## src/rtl/uart_fifo_if.sv

```systemverilog
// Register-bank side of the buffered UART: configuration, FIFO strobes and status.
// The register bank is the master; the UART core is the slave.
interface uart_fifo_if #(
  parameter int DATA_BITS       = 8,
  parameter int FIFO_DEPTH_LOG2 = 4,
  parameter int DIVIDER_WIDTH   = 16
);
  logic                       uartEnable;
  logic [DIVIDER_WIDTH-1:0]   clockDivider;
  logic                       parityEnable;
  logic                       parityOdd;
  logic                       twoStopBits;
  logic                       txWriteEnable;
  logic [DATA_BITS-1:0]       txWriteData;
  logic                       txFull;
  logic                       txEmpty;
  logic                       txBusy;
  logic                       rxReadEnable;
  logic [DATA_BITS-1:0]       rxData;
  logic                       rxEmpty;
  logic [FIFO_DEPTH_LOG2:0]   rxCount;
  logic                       clearErrors;
  logic                       rxOverflow;
  logic                       frameError;
  logic                       parityError;

  modport master (
    output uartEnable, clockDivider, parityEnable, parityOdd, twoStopBits,
           txWriteEnable, txWriteData, rxReadEnable, clearErrors,
    input  txFull, txEmpty, txBusy, rxData, rxEmpty, rxCount,
           rxOverflow, frameError, parityError
  );

  modport slave (
    input  uartEnable, clockDivider, parityEnable, parityOdd, twoStopBits,
           txWriteEnable, txWriteData, rxReadEnable, clearErrors,
    output txFull, txEmpty, txBusy, rxData, rxEmpty, rxCount,
           rxOverflow, frameError, parityError
  );
endinterface

```

## src/rtl/uart_fifo_transceiver.sv

```systemverilog
// Full-duplex UART with TX/RX circular FIFOs, programmable bit period,
// optional parity, 1/2 stop bits and sticky receive error flags.
module uart_fifo_buf #(
  parameter int W  = 8,
  parameter int AW = 4
) (
  input  logic         clk,
  input  logic         rst,
  input  logic         push,
  input  logic         pop,
  input  logic [W-1:0] wdata,
  output logic [W-1:0] head,
  output logic [AW:0]  count
);
  localparam int DEPTH = 1 << AW;
  logic [W-1:0]  mem [DEPTH];
  logic [AW-1:0] wr_ptr, rd_ptr;
  logic          empty, full, do_push, do_pop;

  assign empty   = count == '0;
  assign full    = count == (AW+1)'(DEPTH);
  assign do_pop  = pop && !empty;
  // A push into a full buffer is still accepted when a pop frees a slot on the same edge.
  assign do_push = push && (!full || do_pop);
  assign head    = empty ? '0 : mem[rd_ptr];

  always_ff @(posedge clk) begin
    if (rst) begin
      wr_ptr <= '0;
      rd_ptr <= '0;
      count  <= '0;
    end else begin
      if (do_push) wr_ptr <= wr_ptr + 1'b1;
      if (do_pop)  rd_ptr <= rd_ptr + 1'b1;
      count <= count + (AW+1)'(do_push) - (AW+1)'(do_pop);
    end
  end

  always_ff @(posedge clk) begin
    if (do_push) mem[wr_ptr] <= wdata;
  end
endmodule

module uart_fifo_transceiver #(
  parameter int DATA_BITS       = 8,
  parameter int FIFO_DEPTH_LOG2 = 4,
  parameter int DIVIDER_WIDTH   = 16
) (
  input  logic     clk,
  input  logic     rst,
  uart_fifo_if.slave bus,
  output logic     uart_tx,
  input  logic     uart_rx
);
  localparam int CW    = FIFO_DEPTH_LOG2 + 1;
  localparam int DEPTH = 1 << FIFO_DEPTH_LOG2;
  localparam int BIT_W = (DATA_BITS > 1) ? $clog2(DATA_BITS) : 1;

  typedef enum logic [2:0] {IDLE, START, DATA, PARITY, STOP} state_t;

  function automatic logic [DIVIDER_WIDTH-1:0] clamp_div(input logic [DIVIDER_WIDTH-1:0] d);
    return (d < DIVIDER_WIDTH'(3)) ? DIVIDER_WIDTH'(3) : d;
  endfunction

  logic [DATA_BITS-1:0] tx_head, rx_head;
  logic [CW-1:0]        tx_count, rx_count;
  logic                 tx_empty, rx_full;

  state_t                   tx_state, tx_next;
  logic [DIVIDER_WIDTH-1:0] tx_div, tx_cnt;
  logic [BIT_W-1:0]         tx_bit;
  logic [DATA_BITS-1:0]     tx_shift;
  logic                     tx_par, tx_done, tx_last_data, tx_last_stop, tx_pop, tx_line;

  state_t                   rx_state, rx_next;
  logic [DIVIDER_WIDTH-1:0] rx_div, rx_cnt;
  logic [BIT_W-1:0]         rx_bit;
  logic [DATA_BITS-1:0]     rx_shift;
  logic                     rx_s1, rx_s2, rx_s3, rx_par, rx_fall, rx_done, rx_mid, rx_last_data;
  logic                     rx_push, set_ovf, set_frame, set_par;

  uart_fifo_buf #(.W(DATA_BITS), .AW(FIFO_DEPTH_LOG2)) u_tx_fifo (
    .clk(clk), .rst(rst), .push(bus.txWriteEnable), .pop(tx_pop),
    .wdata(bus.txWriteData), .head(tx_head), .count(tx_count)
  );

  uart_fifo_buf #(.W(DATA_BITS), .AW(FIFO_DEPTH_LOG2)) u_rx_fifo (
    .clk(clk), .rst(rst), .push(rx_push), .pop(bus.rxReadEnable),
    .wdata(rx_shift), .head(rx_head), .count(rx_count)
  );

  assign tx_empty    = tx_count == '0;
  assign rx_full     = rx_count == CW'(DEPTH);
  assign bus.txEmpty = tx_empty;
  assign bus.txFull  = tx_count == CW'(DEPTH);
  assign bus.txBusy  = tx_state != IDLE;
  assign bus.rxData  = rx_head;
  assign bus.rxEmpty = rx_count == '0;
  assign bus.rxCount = rx_count;

  // ---- TX FSM ----
  assign tx_done      = tx_cnt == tx_div;
  assign tx_last_data = tx_bit == BIT_W'(DATA_BITS-1);
  assign tx_last_stop = !bus.twoStopBits || tx_bit == BIT_W'(1);

  always_ff @(posedge clk) begin
    if (rst) tx_state <= IDLE;
    else     tx_state <= tx_next;
  end

  always_comb begin
    tx_next = tx_state;
    case (tx_state)
      IDLE:    if (!tx_empty) tx_next = START;
      START:   if (tx_done) tx_next = DATA;
      DATA:    if (tx_done && tx_last_data) tx_next = bus.parityEnable ? PARITY : STOP;
      PARITY:  if (tx_done) tx_next = STOP;
      STOP:    if (tx_done && tx_last_stop) tx_next = tx_empty ? IDLE : START;
      default: tx_next = IDLE;
    endcase
    if (!bus.uartEnable) tx_next = IDLE;
  end

  // The last stop cycle chains straight into the next START, so frames abut.
  always_comb begin
    tx_pop = bus.uartEnable && !tx_empty &&
             (tx_state == IDLE || (tx_state == STOP && tx_done && tx_last_stop));
    case (tx_state)
      START:   tx_line = 1'b0;
      DATA:    tx_line = tx_shift[0];
      PARITY:  tx_line = tx_par;
      default: tx_line = 1'b1;
    endcase
    if (!bus.uartEnable) tx_line = 1'b1;
  end

  always_ff @(posedge clk) begin
    if (rst) uart_tx <= 1'b1;
    else     uart_tx <= tx_line;
  end

  always_ff @(posedge clk) begin
    if (rst || tx_state == IDLE || tx_done) tx_cnt <= '0;
    else                                    tx_cnt <= tx_cnt + 1'b1;
    if (rst || tx_state == IDLE) tx_bit <= '0;
    else if (tx_done) begin
      if ((tx_state == DATA && !tx_last_data) || (tx_state == STOP && !tx_last_stop))
        tx_bit <= tx_bit + 1'b1;
      else
        tx_bit <= '0;
    end
  end

  always_ff @(posedge clk) begin
    if (tx_pop) begin
      tx_shift <= tx_head;
      tx_div   <= clamp_div(bus.clockDivider);
      tx_par   <= ^tx_head ^ bus.parityOdd;
    end else if (tx_state == DATA && tx_done) begin
      tx_shift <= tx_shift >> 1;
    end
  end

  // ---- RX synchroniser and FSM ----
  always_ff @(posedge clk) begin
    if (rst) {rx_s1, rx_s2, rx_s3} <= 3'b111;
    else     {rx_s1, rx_s2, rx_s3} <= {uart_rx, rx_s1, rx_s2};
  end

  assign rx_fall      = rx_s3 && !rx_s2;
  assign rx_done      = rx_cnt == rx_div;
  assign rx_mid       = rx_cnt == (rx_div >> 1);
  assign rx_last_data = rx_bit == BIT_W'(DATA_BITS-1);

  always_ff @(posedge clk) begin
    if (rst) rx_state <= IDLE;
    else     rx_state <= rx_next;
  end

  always_comb begin
    rx_next = rx_state;
    case (rx_state)
      IDLE:    if (rx_fall) rx_next = START;
      START:   if (rx_mid) rx_next = rx_s2 ? IDLE : DATA;
      DATA:    if (rx_done && rx_last_data) rx_next = bus.parityEnable ? PARITY : STOP;
      PARITY:  if (rx_done) rx_next = STOP;
      STOP:    if (rx_done) rx_next = IDLE;
      default: rx_next = IDLE;
    endcase
    if (!bus.uartEnable) rx_next = IDLE;
  end

  always_comb begin
    rx_push   = bus.uartEnable && rx_state == STOP && rx_done;
    set_frame = rx_push && !rx_s2;
    set_par   = rx_push && bus.parityEnable && ((^rx_shift ^ bus.parityOdd) != rx_par);
    set_ovf   = rx_push && rx_full && !bus.rxReadEnable;
  end

  always_ff @(posedge clk) begin
    if (rst || rx_state == IDLE || (rx_state == START && rx_mid) || rx_done) rx_cnt <= '0;
    else                                                                   rx_cnt <= rx_cnt + 1'b1;
    if (rst || rx_state != DATA) rx_bit <= '0;
    else if (rx_done)            rx_bit <= rx_last_data ? '0 : rx_bit + 1'b1;
  end

  always_ff @(posedge clk) begin
    if (rx_state == IDLE && rx_fall) rx_div <= clamp_div(bus.clockDivider);
    if (rx_state == DATA && rx_done) rx_shift <= {rx_s2, rx_shift[DATA_BITS-1:1]};
    if (rx_state == PARITY && rx_done) rx_par <= rx_s2;
  end

  // Sticky flags: a set on the same edge as a clear wins.
  always_ff @(posedge clk) begin
    if (rst) begin
      bus.rxOverflow  <= 1'b0;
      bus.frameError  <= 1'b0;
      bus.parityError <= 1'b0;
    end else begin
      bus.rxOverflow  <= set_ovf   || (bus.rxOverflow  && !bus.clearErrors);
      bus.frameError  <= set_frame || (bus.frameError  && !bus.clearErrors);
      bus.parityError <= set_par   || (bus.parityError && !bus.clearErrors);
    end
  end
endmodule
```

## src/flat_wrapper.sv

```systemverilog
// flat-port wrapper written by rule: the top's interface ports become plain ports
module uart_fifo_transceiver_flat 
#(
  parameter int DATA_BITS       = 8,
  parameter int FIFO_DEPTH_LOG2 = 4,
  parameter int DIVIDER_WIDTH   = 16
)
  (clk, rst, uart_tx, uart_rx, bus_uartEnable, bus_clockDivider, bus_parityEnable, bus_parityOdd, bus_twoStopBits, bus_txWriteEnable, bus_txWriteData, bus_rxReadEnable, bus_clearErrors, bus_txFull, bus_txEmpty, bus_txBusy, bus_rxData, bus_rxEmpty, bus_rxCount, bus_rxOverflow, bus_frameError, bus_parityError);
  uart_fifo_if #(.DATA_BITS(DATA_BITS), .FIFO_DEPTH_LOG2(FIFO_DEPTH_LOG2), .DIVIDER_WIDTH(DIVIDER_WIDTH)) bus_i ();
  input  logic clk;
  input  logic rst;
  output logic uart_tx;
  input  logic uart_rx;
  input wire logic [$bits(bus_i.uartEnable)-1:0] bus_uartEnable;
  input wire logic [$bits(bus_i.clockDivider)-1:0] bus_clockDivider;
  input wire logic [$bits(bus_i.parityEnable)-1:0] bus_parityEnable;
  input wire logic [$bits(bus_i.parityOdd)-1:0] bus_parityOdd;
  input wire logic [$bits(bus_i.twoStopBits)-1:0] bus_twoStopBits;
  input wire logic [$bits(bus_i.txWriteEnable)-1:0] bus_txWriteEnable;
  input wire logic [$bits(bus_i.txWriteData)-1:0] bus_txWriteData;
  input wire logic [$bits(bus_i.rxReadEnable)-1:0] bus_rxReadEnable;
  input wire logic [$bits(bus_i.clearErrors)-1:0] bus_clearErrors;
  output wire logic [$bits(bus_i.txFull)-1:0] bus_txFull;
  output wire logic [$bits(bus_i.txEmpty)-1:0] bus_txEmpty;
  output wire logic [$bits(bus_i.txBusy)-1:0] bus_txBusy;
  output wire logic [$bits(bus_i.rxData)-1:0] bus_rxData;
  output wire logic [$bits(bus_i.rxEmpty)-1:0] bus_rxEmpty;
  output wire logic [$bits(bus_i.rxCount)-1:0] bus_rxCount;
  output wire logic [$bits(bus_i.rxOverflow)-1:0] bus_rxOverflow;
  output wire logic [$bits(bus_i.frameError)-1:0] bus_frameError;
  output wire logic [$bits(bus_i.parityError)-1:0] bus_parityError;
  assign bus_i.uartEnable = bus_uartEnable;
  assign bus_i.clockDivider = bus_clockDivider;
  assign bus_i.parityEnable = bus_parityEnable;
  assign bus_i.parityOdd = bus_parityOdd;
  assign bus_i.twoStopBits = bus_twoStopBits;
  assign bus_i.txWriteEnable = bus_txWriteEnable;
  assign bus_i.txWriteData = bus_txWriteData;
  assign bus_i.rxReadEnable = bus_rxReadEnable;
  assign bus_i.clearErrors = bus_clearErrors;
  assign bus_txFull = bus_i.txFull;
  assign bus_txEmpty = bus_i.txEmpty;
  assign bus_txBusy = bus_i.txBusy;
  assign bus_rxData = bus_i.rxData;
  assign bus_rxEmpty = bus_i.rxEmpty;
  assign bus_rxCount = bus_i.rxCount;
  assign bus_rxOverflow = bus_i.rxOverflow;
  assign bus_frameError = bus_i.frameError;
  assign bus_parityError = bus_i.parityError;
  uart_fifo_transceiver #(.DATA_BITS(DATA_BITS), .FIFO_DEPTH_LOG2(FIFO_DEPTH_LOG2), .DIVIDER_WIDTH(DIVIDER_WIDTH)) u_core (.clk(clk), .rst(rst), .bus(bus_i), .uart_tx(uart_tx), .uart_rx(uart_rx));
endmodule
```

## config.mk

```make
export PLATFORM = asap7
export DESIGN_NAME = uart_fifo_transceiver_flat
export DESIGN_NICKNAME = d
export VERILOG_FILES = /design/src/rtl/uart_fifo_if.sv /design/src/rtl/uart_fifo_transceiver.sv /design/src/flat_wrapper.sv
export SDC_FILE = /design/constraint.sdc
export NUM_CORES = 1
export LEC_CHECK = 0
export BUFFER_PORTS_ARGS = -buffer_cell BUFx3_ASAP7_75t_R
export CAP_MARGIN = 20
export CORE_MARGIN = 3
export CORE_UTILIZATION = 40
export CORNER = WC
export DETAILED_ROUTE_END_ITERATION = 10
export PLACE_DENSITY_LB_ADDON = 0.3
export SLEW_MARGIN = 20
export SYNTH_ARGS = -nofsm -noshare
export SYNTH_HDL_FRONTEND = slang
export SYNTH_SLANG_ARGS = --single-unit
```

## constraint.sdc

```tcl
# times in ps, capacitances in fF
create_clock -name clk -period 1500 [get_ports clk]
set_clock_uncertainty 15 [all_clocks]
set_input_delay 300 -clock clk [delete_from_list [all_inputs] [get_ports clk]]
set_output_delay 300 -clock clk [all_outputs]
set_load 1 [all_outputs]
```

=== Yosys cells after proc, flatten, opt, wreduce, memory -nomap -nowiden ===
Memory sizes are Yosys's and may differ from the RTL's. A register that Yosys moved wholly into a read port is not among the register bits.
Cells that the tools add are included.

* Input bits: 34
* Memories: 2
* Flip-flop bits (word level): 127
* RAM bits: 256
* Bits in read-only memories: 0
* Latch bits: 0

* Order comparisons: 1
* Equal/unequal tests: 28
* Div/mod/pow operators: 0
* Reduce and logical (&&, ||, !) cells: 64
* Add/sub/neg operators: 12
* Shifts and indexed selects: 0
* Bitwise gates (word level): 3
* Mux-type cells: 31
* Multiply operators: 0

{| class="wikitable"
|+ Memory list
! memory !! words !! bits a word !! read ports !! clocked after Yosys merged registers in !! wr ports !! RTL line !! source
|-
| u_core.u_rx_fifo.mem || 16 || 8 || 1 || 1 || 1 || uart_fifo_transceiver.sv:16 || <nowiki>logic [W-1:0] mem [DEPTH];</nowiki>
|-
| u_core.u_tx_fifo.mem || 16 || 8 || 1 || 1 || 1 || uart_fifo_transceiver.sv:16 ||
|}

{| class="wikitable"
|+ Operators by type and width
! operator !! count
|-
| two-way mux 3 bit || 13
|-
| adder 16 x 1 -> 16 bit, second input constant || 2
|-
| equality test 16 bit || 2
|-
| two-way mux 8 bit || 4
|-
| case mux 3 bit (5 select lines) || 2
|-
| logical AND 1 bit || 29
|-
| != test 2 x 1 -> 1 bit, second input constant || 9
|-
| adder 4 x 1 -> 4 bit, second input constant || 4
|-
| equality test 16 x 15 -> 1 bit || 1
|-
| less-than comparator 16 x 2 -> 1 bit, second input constant || 1
|-
| two-way mux 16 bit || 1
|-
| two-way mux 4 bit || 4
|-
| XOR reduction 8 bit || 2
|-
| logical OR 1 bit || 14
|-
| equality test 3 x 2 -> 1 bit, second input constant || 4
|-
| equality test 3 bit, second input constant || 4
|-
| adder 5 x 1 -> 5 bit || 2
|-
| equality test 5 bit, second input constant || 2
|-
| logical NOT 1 bit || 10
|-
| logical NOT 5 bit || 2
|-
| AND reduction 5 bit || 2
|-
| subtractor 5 x 1 -> 5 bit || 2
|-
| equality test 3 x 1 -> 1 bit, second input constant || 3
|-
| adder 3 x 1 -> 3 bit, second input constant || 2
|-
| 12 further kinds || 18
|}

=== Logic depth before layout (Yosys ltp) ===
Gate-level depths: netlist (run 1).

* Depth after elaboration: 10
* Depth in mapped cells: 14

=== By module ===
From an unflattened synthesis (run 1), not the netlist that was laid out.

* Cells, all modules: 2,251
* Area total of the unflattened synthesis: 277.326 um^2

{| class="wikitable"
|+ Modules (own cells, without submodules)
! module !! cells an instance !! instances !! area each (um^2) !! sequential area each (um^2)
|-
| uart_fifo_buf || 850 || 2 || 101.273 || 42.282
|-
| uart_fifo_transceiver || 551 || 1 || 74.781 || 29.452
|}

=== Worst setup path before layout (run 1) ===
No wires, ideal clock.

* Path kind: input to register
* Start point: in bus_twoStopBits
* End point: reg u_core.u_tx_fifo.count[4]
* Library setup time: 28.1 ps
* Arrival time: 724.9 ps
* Path buffers: 0
* Stages on the path: 11
* Setup slack: 732.0 ps
* Required time: 1,456.9 ps
* Cell sequence: AND2x2 > OR3x1 > AO21x1 > AND2x2 > AO21x1 > AND2x2 > FAx1 > NOR2x1 > AO22x1 > XNOR2x2 > AND2x2

* Cells in the longest elaborated chain, start to end: 10

{| class="wikitable"
|+ Ends and longest elaborated chain
! item !! RTL line !! source
|-
| start: declaration || flat_wrapper.sv:18 || <nowiki>input wire logic [$bits(bus_i.twoStopBits)-1:0] bus_twoStopBits;</nowiki>
|-
| logical NOT 1 bit (*) || uart_fifo_transceiver.sv:104 || <nowiki>assign tx_last_stop = !bus.twoStopBits || tx_bit == BIT_W'(1);</nowiki>
|-
| logical OR 1 bit (*) || uart_fifo_transceiver.sv:104 ||
|-
| logical AND 1 bit (*) || uart_fifo_transceiver.sv:127 || <nowiki>(tx_state == IDLE || (tx_state == STOP && tx_done && tx_last_stop));</nowiki>
|-
| logical OR 1 bit (*) || uart_fifo_transceiver.sv:127 ||
|-
| logical AND 1 bit (*) || uart_fifo_transceiver.sv:126 || <nowiki>tx_pop = bus.uartEnable && !tx_empty &&</nowiki>
|-
| logical AND 1 bit (*) || uart_fifo_transceiver.sv:22 || <nowiki>assign do_pop = pop && !empty;</nowiki>
|-
| logical OR 1 bit || uart_fifo_transceiver.sv:24 || <nowiki>assign do_push = push && (!full || do_pop);</nowiki>
|-
| logical AND 1 bit || uart_fifo_transceiver.sv:24 ||
|-
| adder 5 x 1 -> 5 bit || uart_fifo_transceiver.sv:35 || <nowiki>count <= count + (AW+1)'(do_push) - (AW+1)'(do_pop);</nowiki>
|-
| subtractor 5 x 1 -> 5 bit (*) || uart_fifo_transceiver.sv:35 ||
|-
| end signal: assignment || uart_fifo_transceiver.sv:35 ||
|-
| end: declaration || uart_fifo_transceiver.sv:13 || <nowiki>output logic [AW:0] count</nowiki>
|}

Mark *: on every way between the ends. The rest lies on a longest branch, timed or not.
A chain may end at the register's enable or synchronous reset.

==> run summary, run 1 <==
### Clocking
• 0 — post-cts resize count
• BUFx8_ASAP7_75t_R — CTS Root Buffer Type
• 3 — maximum clock insertion buffer count
• 0 — post-cts hold buffer count
• 1 — CTS H-tree depth
• 25 ps — clock-pin slew on the worst setup and hold paths
• done — CTS tree
• 0 — number of buffers inserted by post-CTS setup repair
• 23 — CTS Buf Count
• 391 — clock sink count
• 133 ps — worst-skew pair later-pin latency

### Synth
• 273.7 µm² — post-synthesis instance area
• DFFHQNx1_ASAP7_75t_R 42%, NAND2x1_ASAP7_75t_R 8.2%, OA211x2_ASAP7_75t_R 5.7% — largest cells by area after synthesis
• 41.66% — sequential cell area fraction in the yosys report
• 25.49% — simple-gate area share of the yosys netlist
• 2157 — Post-Syn Nets
• 391 — synthesized flop and latch total
• DFFHQNx1_ASAP7_75t_R — most common flop cell mapped by yosys
• simple AND/OR/NAND/NOR gates — combinational family with the most area after synthesis
• 1 — number of warning messages in the yosys log
• 39 — distinct cell type count of the synthesized netlist
• 0.1290 µm² — Syn Area/Cell
• 20.67% — share of the synthesized area in compound gates (AO/OA/AOI/OAI)
• 0.1492% — share of synthesized cell area in full adder, half adder and majority cells
• DFFHQNx1_ASAP7_75t_R — top cell type by total area after synthesis
• 41.66% — area share of the largest cell type after synthesis
• 2121 — Post-Syn Instances
• 0% — async set-or-reset flop fraction in the synthesized netlist
• 4.864% — xor and xnor fraction of the mapped netlist area

### Global route
• 8087 µm — first-pass GRT wire length
• 0 — GRT overflow
• 11.71% — M3 GRT Util
• 69 — pin count of the biggest net entering global routing
• 15240 — number of global-route vias before repair
• M2 — most used routing layer
• 0.8177% — M4 demand-to-capacity share in global routing
• 14.57% — M2 global-route usage
• 5.872% — overall routing resource usage

### STA
• no — unrepaired setup endpoints after global routing
• 0 — Pins Over Slew Limit
• 0 — Fin. Hold Viols
• 52.79 ps — Final Hold Slack
• 69.48% — final worst path period share
• 959.5 MHz — fmax
• 1042 ps — Min Clock Period, post-route
• 0 ps — total negative setup slack
• 243.9 ps — Worst-Margin Slew
• 23.77% — Max-slew headroom
• 0 — Setup violations, final

### Hold path
• u_core.rx_s1 — Min-Delay Startpoint
• reg -> reg — class of the tightest hold or removal check

### Place
• 3652 µm — hpwl dp
• 54 — count of input and output buffers
• 0.5551 — routability-driven placement congestion ratio

### Floorplan
• 32.16 µm — Chip Height
• 32.16 µm — die width
• 1034 µm² — Die Outline Area
• 55 — total I/O pin count
• 40.91% — initial core utilization
• 669.0 µm² — area of the core region
• 95 — num rows

### Final layout
• DFFHQNx1_ASAP7_75t_R — commonest non-fill, non-tap cell in the layout
• 42.88% — final core utilization
• 2121 — Layout Nets
• 4.821% — Layout Area Growth over Synthesis
• 3234 — fill cell count
• 388 x DFFHQNx1_ASAP7_75t_R, 257 x NAND2x1_ASAP7_75t_R, 185 x INVx1_ASAP7_75t_R, 170 x AO21x1_ASAP7_75t_R, 162 x NOR2x1_ASAP7_75t_R — top library cells by usage in the layout, fill and taps aside
• 0 — total inserted antenna cells
• 28.65% — fraction of layout cells with a size suffix above 1

### Worst setup path
• reg -> out — worst setup path category
• output pin — endpoint kind of the worst setup timing path
• 727 ps — data arrival time of the critical path
• register — Worst setup SP type
• u_core.rx_cnt[0] — reg-to-reg critical path startpoint
• 624 ps — r2r setup slk
• 46 — worst-path fanout max
• 1185 ps — data required time of the critical path

### Detailed routing
• 369 — iteration-0 DRC count of the detailed router
• 6 — number of iterations in the first detailed-routing pass
• 5298 µm — Routed WL
• 2.265 µm — Routed WL per cell
• 0 — remaining antenna violation count after routing
• 0 — DRC errors left
• 17330 — overall via count from detail_route
• 7.410 — via/cell ratio

### Job
• 0 — max-capacitance violation count

### Pwr
• 3542 nW — Leakage Power
• 2774 nW/µm² — power density cells
• 1.006 mV — maximum resistive drop on vdd

### Status
• finished, final reports clean — status

==> final timing paths <==
kind                            endpoint  cells past startpoint
max                        bus_rxData[7]                      9
min                         u_core.rx_s2                      1
max reg2reg  u_core.u_rx_fifo.mem[15][7]                      8
min reg2reg                 u_core.rx_s2                      1
==> flip-flops by register name, summed over array words and instances, names as in the netlist, 4 cells and up, named ones only <==
name / flops
u_core.rx_cnt: 16
u_core.rx_div: 16
u_core.rx_shift: 8
u_core.tx_cnt: 16
u_core.tx_div: 16
u_core.tx_shift: 8
u_core.u_rx_fifo.count: 5
u_core.u_rx_fifo.mem: 128
u_core.u_rx_fifo.rd_ptr: 4
u_core.u_rx_fifo.wr_ptr: 4
u_core.u_tx_fifo.count: 5
u_core.u_tx_fifo.mem: 128
u_core.u_tx_fifo.rd_ptr: 4
u_core.u_tx_fifo.wr_ptr: 4
==> area by class of cell <==
type / instances / area (µm²) / share of cell area (%)
Multi-Input combinational cell: 1395 / 140.1 / 48.82
Timing Repair Buffer: 88 / 8.398 / 2.928
Clock buffer: 37 / 8.573 / 2.989
Clock inverter: 4 / 0.6561 / 0.2287
Tap cell: 238 / 6.940 / 2.419
Inverter: 186 / 8.150 / 2.841
Sequential cell: 391 / 114.1 / 39.77
==> stage by stage <==
step	std cells	instance area, µm²	power, mW	setup WS, ps
global placement	2280	275.2	0.6226	602.7
finish	2339	286.9	0.7957	457.8
global route	2339	286.9	0.8222	433.5
floorplan	2121	273.7	0.5870	732.0
detailed placement	2284	275.8	0.6273	594.7
CTS	2325	285.0	0.7998	447.2
==> synth_stat cells, drive strengths merged (3+ instances only) <==
library cell	n
AND2	116
AND3	109
AND4	21
AND5	5
AO21	170
AO221	3
AOI21	87
BUF	149
DFFHQN	391
INV	186
NAND2	257
NOR2	162
OA21	101
OA211	134
OA33	12
OAI21	11
OR2	17
OR3	69
OR4	11
OR5	9
XNOR2	39
XOR2	44
==> layer usage <==
| metal | wire length [µm] | part of all wire (%) |
|---|---|---|
| M7 | 0 | 0 |
| M6 | 0 | 0 |
| M5 | 173 | 3.3 |
| M4 | 283 | 5.3 |
| M3 | 2495 | 47 |
| M2 | 2344 | 44 |
==> where the power goes <==
part           leakage [nW]  internal (mW)  switching, mW
Clock                   186         0.0926         0.0837
Combinational          2170          0.169          0.113
Sequential             1180          0.301         0.0333
Total                  3540          0.562          0.230
==> critical path, cell delays in order, from the launching register on <==
cell,delay (ps)
DFFHQNx3_ASAP7_75t_R,194
BUFx2_ASAP7_75t_R,86
BUFx10_ASAP7_75t_R,52
BUFx10_ASAP7_75t_R,43
NAND2x1_ASAP7_75t_R,15
OA211x2_ASAP7_75t_R,52
OR3x1_ASAP7_75t_R,46
AND3x1_ASAP7_75t_R,28
OA21x2_ASAP7_75t_R,37
BUFx3_ASAP7_75t_R,29
==> cell families after synthesis <==
family / Yosys count
AOI/OAI and AO/OA: 531
xor gates and xnor gates: 83
adders and majority gates: 2
buffers and inverters: 335
DFF: 391
and+or+nand+nor: 779
Power figures use the tool's default switching activity.
==> run 2: changes to the inputs <==
clock period = 1050 ps   (was 1500 ps; I/O delays follow)
==> run 2 against run 1 <==
Against the previous run: design area is 0.57% lower; first-iteration DRC count rose by 25%; non-clock buffer count decreased by 13; sequential power rose by 41%; utilization down 0.25 points; routed wire length down 0.89%; global-route usage about the same; via count down 0.33%; die area stayed put; critical endpoint is now bus_rxData[4]; power rose by 43%; final cell count down 0.64%.
==> run summary, run 2 (synthesized netlist as in run 1, its figures left out) <==
### Status
• finished, final reports clean — status

### Pwr
• 1.140 mW — total power
• 3485 nW — Leakage Power
• 1.876 mV — maximum resistive drop on vdd
• 3999 nW/µm² — power density cells

### Detailed routing
• 5251 µm — Routed WL
• 4 — number of iterations in the first detailed-routing pass
• 461 — iteration-0 DRC count of the detailed router
• 17270 — overall via count from detail_route
• 0 — DRC errors left
• 0 — remaining antenna violation count after routing
• 2.259 µm — Routed WL per cell
• 7.432 — via/cell ratio

### Worst setup path
• 694 ps — data arrival time of the critical path
• register — Worst setup SP type
• output pin — endpoint kind of the worst setup timing path
• flip-flops — kind of cell adding the most delay to the critical path
• 825 ps — data required time of the critical path
• reg -> out — worst setup path category
• BUFx5, OA211x2, OR3x1, AND3x1, OA21x2, BUFx3 — cell-by-cell listing of the critical path
• 2 — WP buf/inv
• DFFHQNx3_ASAP7_75t_R — crit path max-delay cell type
• 64 — worst-path fanout max
• 175 ps — critical path's largest stage delay

### Clocking
• 0 — number of buffers inserted by post-CTS setup repair
• 22 — CTS Buf Count
• 136 ps — worst-skew pair later-pin latency
• 3 — maximum clock insertion buffer count
• BUFx8_ASAP7_75t_R — CTS Root Buffer Type
• 0 — post-cts resize count
• 1 — CTS H-tree depth
• 0 — post-cts hold buffer count
• 26 ps — clock-pin slew on the worst setup and hold paths
• done — CTS tree
• 391 — clock sink count

### Final layout
• 2107 — Layout Nets
• u_core.u_rx_fifo.mem: 128 flops, u_core.u_tx_fifo.mem: 128 flops — biggest regs
• 28.14% — fraction of layout cells with a size suffix above 1
• 0 — total inserted antenna cells
• 42.63% — final core utilization
• DFFHQNx1_ASAP7_75t_R — commonest non-fill, non-tap cell in the layout
• 4.219% — Layout Area Growth over Synthesis
• 388 x DFFHQNx1_ASAP7_75t_R, 257 x NAND2x1_ASAP7_75t_R, 185 x INVx1_ASAP7_75t_R, 170 x AO21x1_ASAP7_75t_R, 162 x NOR2x1_ASAP7_75t_R — top library cells by usage in the layout, fill and taps aside
• 285.2 µm² — summed area of non-filler cells in the final layout

### Hold path
• reg -> reg — class of the tightest hold or removal check

### STA
• 919.1 ps — Min Clock Period, post-route
• 24.01% — Max-slew headroom
• 0 ps — total negative setup slack
• 87.53% — final worst path period share
• 243.2 ps — Worst-Margin Slew
• 0 — Pins Over Slew Limit
• 1088 MHz — fmax
• 0 — Fin. Hold Viols
• 0 — Setup violations, final
• no — unrepaired setup endpoints after global routing

### Global route
• 8079 µm — first-pass GRT wire length
• 15280 — number of global-route vias before repair
• 5.851% — overall routing resource usage
• 65 — pin count of the biggest net entering global routing
• 0 — GRT overflow

### Place
• 0.5568 — routability-driven placement congestion ratio
• 3573 µm — hpwl dp
• 275.8 µm² — area after detailed placement
• 54 — count of input and output buffers

### Floorplan
• 32.16 µm — die width
• 32.16 µm — Chip Height
• 55 — total I/O pin count
• 40.91% — initial core utilization
• 1034 µm² — Die Outline Area
• 669.0 µm² — area of the core region
• 95 — num rows

### Job
• 0 — max-capacitance violation count

## run 2: changes by cell type in the layout (fill, tap and decap cells not counted)
cell | before | now
CKINVDCx9p33_ASAP7_75t_R | 1 | 0
INVx3_ASAP7_75t_R | 2 | 1
BUFx24_ASAP7_75t_R | 0 | 1
BUFx4f_ASAP7_75t_R | 13 | 6
BUFx10_ASAP7_75t_R | 6 | 4
CKINVDCx8_ASAP7_75t_R | 0 | 1
BUFx2_ASAP7_75t_R | 20 | 19
BUFx3_ASAP7_75t_R | 57 | 56
INVx5_ASAP7_75t_R | 1 | 0
BUFx6f_ASAP7_75t_R | 5 | 2
## run 2: per-stage QoR
stage / worst slack [ps] / instances / hold WS (ps)
CTS: 143.0 / 2324 / 52.95
detailed placement: 227.6 / 2285 / 52.94
global placement: 231.1 / 2283 / 52.43
finish: 130.9 / 2324 / 52.10
global route: 110.9 / 2324 / 54.35
floorplan: 316.2 / 2121 / 52.36
## run 2: path summary, 6_finish.rpt
kind                                       start                   endpoint  slack, ps  depth (start not counted)
worst max-delay path                    register              bus_rxData[4]        131                          6
worst min-delay path                u_core.rx_s1               u_core.rx_s2         52                          1
worst max register to register  u_core.tx_cnt[0]  u_core.u_tx_fifo.count[4]        217                         13
worst min register to register      u_core.rx_s1               u_core.rx_s2         52                          1
## run 2: final cells by class
type	instances	area (µm²)
clock buffer	37	9.069
clock inverter	2	0.3937
fill	3237	383.8
inverter	186	8.150
multi-input combinational	1395	140.1
sequential	391	114.1
tap	238	6.940
timing repair buffer	75	6.517
## run 2: routing by layer
metal	wire length (µm)	track usage [%]	vias to the layer above
M1	-	-	6949
M2	2291	14.62	9568
M3	2452	11.50	687
M4	365	1.101	69
M5	141	1.102	0
M6	0	0	0
M7	0	0	-
## run 2: power by group
| group | total [mW] | switching (mW) | internal [mW] | leakage, nW |
|---|---|---|---|---|
| Combinational | 0.408 | 0.168 | 0.237 | 2110 |
| Sequential | 0.474 | 0.0434 | 0.429 | 1180 |
| Clock | 0.259 | 0.118 | 0.140 | 195 |
| Total | 1.14 | 0.330 | 0.807 | 3490 |
==> run 3: changes to the inputs <==
GPL_TIMING_DRIVEN = 0   (was unset)
TNS_END_PERCENT = 100   (was unset)
==> run 3 against run 2 <==
Against the previous run: critical path depth grew 2; register-to-register slack gained 48 ps; utilization grew 1.4 points; worst hold slack lost 5.1 ps; combinational power grew 8.1%; setup slack gained 100 ps; clock-buffer cell count shrank 2; design area grew 3.2%; clock power is essentially flat; critical endpoint is now bus_rxData[3]; largest cell class unchanged; largest power group unchanged.
==> run summary, run 3 (synthesized netlist as in run 1, its figures left out) <==
### Status
• finished, final reports clean — status

### Detailed routing
• 18680 — overall via count from detail_route
• 7.622 — via/cell ratio
• 6 — number of iterations in the first detailed-routing pass
• 2.527 µm — Routed WL per cell
• 458 µm — M4 wire length
• 443 — iteration-0 DRC count of the detailed router
• 2569 µm — M2 wire length
• 2965 µm — wire length on M3
• 0 — DRC errors left
• 6194 µm — Routed WL
• 0 — remaining antenna violation count after routing

### Worst setup path
• output pin — endpoint kind of the worst setup timing path
• reg -> out — worst setup path category
• BUFx2_ASAP7_75t_R — Top cell by count, worst path
• 3 — WP buf/inv
• u_core.tx_cnt[0] — reg-to-reg critical path startpoint
• 10 — worst-path fanout max
• BUFx2, BUFx2, NAND2x1, OA211x2, OR3x1, AND3x1, OA21x2, BUFx3 — cell-by-cell listing of the critical path
• buffers and inverters — kind of cell adding the most delay to the critical path
• 825 ps — data required time of the critical path
• register — Worst setup SP type
• 591 ps — data arrival time of the critical path
• 82 ps — critical path's largest stage delay
• DFFHQNx1_ASAP7_75t_R — crit path max-delay cell type

### Floorplan
• 95 — num rows
• 55 — total I/O pin count
• 40.91% — initial core utilization
• 32.16 µm — die width
• 669.0 µm² — area of the core region
• 1034 µm² — Die Outline Area
• 32.16 µm — Chip Height

### Clocking
• done — CTS tree
• 22 — CTS Buf Count
• 3 — maximum clock insertion buffer count
• BUFx8_ASAP7_75t_R — CTS Root Buffer Type
• 391 — clock sink count
• 135 ps — worst-skew pair later-pin latency
• 1 — CTS H-tree depth
• 24 ps — clock-pin slew on the worst setup and hold paths
• 0 — post-cts resize count
• 0 — post-cts hold buffer count
• 0 — number of buffers inserted by post-CTS setup repair

### Final layout
• 32.13% — fraction of layout cells with a size suffix above 1
• u_core.u_rx_fifo.mem: 128 flops, u_core.u_tx_fifo.mem: 128 flops — biggest regs
• 2234 — Layout Nets
• 391 x DFFHQNx1_ASAP7_75t_R, 257 x NAND2x1_ASAP7_75t_R, 185 x INVx1_ASAP7_75t_R, 170 x AO21x1_ASAP7_75t_R, 162 x NOR2x1_ASAP7_75t_R — top library cells by usage in the layout, fill and taps aside
• 294.4 µm² — summed area of non-filler cells in the final layout
• 2451 — non-filler instance count after layout
• 0 — total inserted antenna cells
• 7.581% — Layout Area Growth over Synthesis
• DFFHQNx1_ASAP7_75t_R — commonest non-fill, non-tap cell in the layout

### Pwr
• 1.747 mV — maximum resistive drop on vdd
• 3711 nW — Leakage Power
• 3965 nW/µm² — power density cells

### STA
• 0 — Pins Over Slew Limit
• 0 — Setup violations, final
• 0 ps — total negative setup slack
• 149.6 ps — Worst-Margin Slew
• 1225 MHz — fmax
• 0 — Fin. Hold Viols
• 77.76% — final worst path period share
• 53.24% — Max-slew headroom
• no — unrepaired setup endpoints after global routing
• 816.5 ps — Min Clock Period, post-route
• 47.04 ps — Final Hold Slack

### Global route
• 24 — pin count of the biggest net entering global routing
• 9158 µm — first-pass GRT wire length
• 16440 — number of global-route vias before repair
• 0 — GRT overflow
• 6.847% — overall routing resource usage

### Job
• 0 — max-capacitance violation count

### Hold path
• reg -> reg — class of the tightest hold or removal check
• u_core.rx_s1 — Min-Delay Startpoint

### Place
• 4536 µm — hpwl dp
• 53 — count of input and output buffers
• 2412 — DP Cell Count
• 0.5801 — routability-driven placement congestion ratio
• 285.2 µm² — area after detailed placement

run 3: layout make-up:
| class | instances | area, µm² |
|---|---|---|
| Fill cell | 3287 | 374.6 |
| Multi-Input combinational cell | 1395 | 140.1 |
| Tap cell | 238 | 6.940 |
| Inverter | 186 | 8.150 |
| Sequential cell | 391 | 114.0 |
| Clock inverter | 4 | 0.3353 |
| Buffer | 149 | 11.45 |
| Timing Repair Buffer | 53 | 4.636 |
| Clock buffer | 35 | 8.835 |
run 3: path summary, 6_finish.rpt:
kind                                       to  slack [ps]  cells after the start
setup / recovery                bus_rxData[3]         234                      8
hold / removal                   u_core.rx_s2          47                      1
setup reg to reg  u_core.u_tx_fifo.mem[12][5]         265                     11
hold reg to reg                  u_core.rx_s2          47                      1
run 3: power by group:
part           leakage, nW  switching (mW)  internal [mW]  total, mW
logic                 2340           0.191          0.247      0.441
clock network          193           0.120          0.138      0.258
registers             1180          0.0382          0.429      0.468
total                 3710           0.349          0.814       1.17
run 3: worst register-to-register path, stage delays in order, from the launching register on:
cell	delay (ps)
DFFHQNx1_ASAP7_75t_R	112
XOR2x2_ASAP7_75t_R	59
OR4x1_ASAP7_75t_R	57
OR5x1_ASAP7_75t_R	83
OR3x1_ASAP7_75t_R	67
AO21x1_ASAP7_75t_R	56
AO21x1_ASAP7_75t_R	57
OR5x1_ASAP7_75t_R	87
BUFx2_ASAP7_75t_R	57
BUFx3_ASAP7_75t_R	54
NAND2x1_ASAP7_75t_R	23
OA21x2_ASAP7_75t_R	34
run 3: through the flow:
stage,util [%],power (mW),setup slack (ps)
2_1_floorplan,-,0.8370,316.2
6_report,44.01,1.167,233.5
4_1_cts,44.01,1.169,233.4
3_5_place_dp,42.64,0.9186,272.0
3_3_place_gp,42.64,0.9155,279.1
5_1_grt,44.01,1.202,215.2
run 3: routing by layer:
layer / up-vias / GRT usage, % / share of wire [%]
M6: 0 / 0 / 0
M2: 10470 / 16.56 / 41
M3: 896 / 13.88 / 48
M4: 113 / 1.127 / 7.4
M7: - / 0 / 0
M5: 2 / 1.496 / 3.2
M1: 7203 / - / -
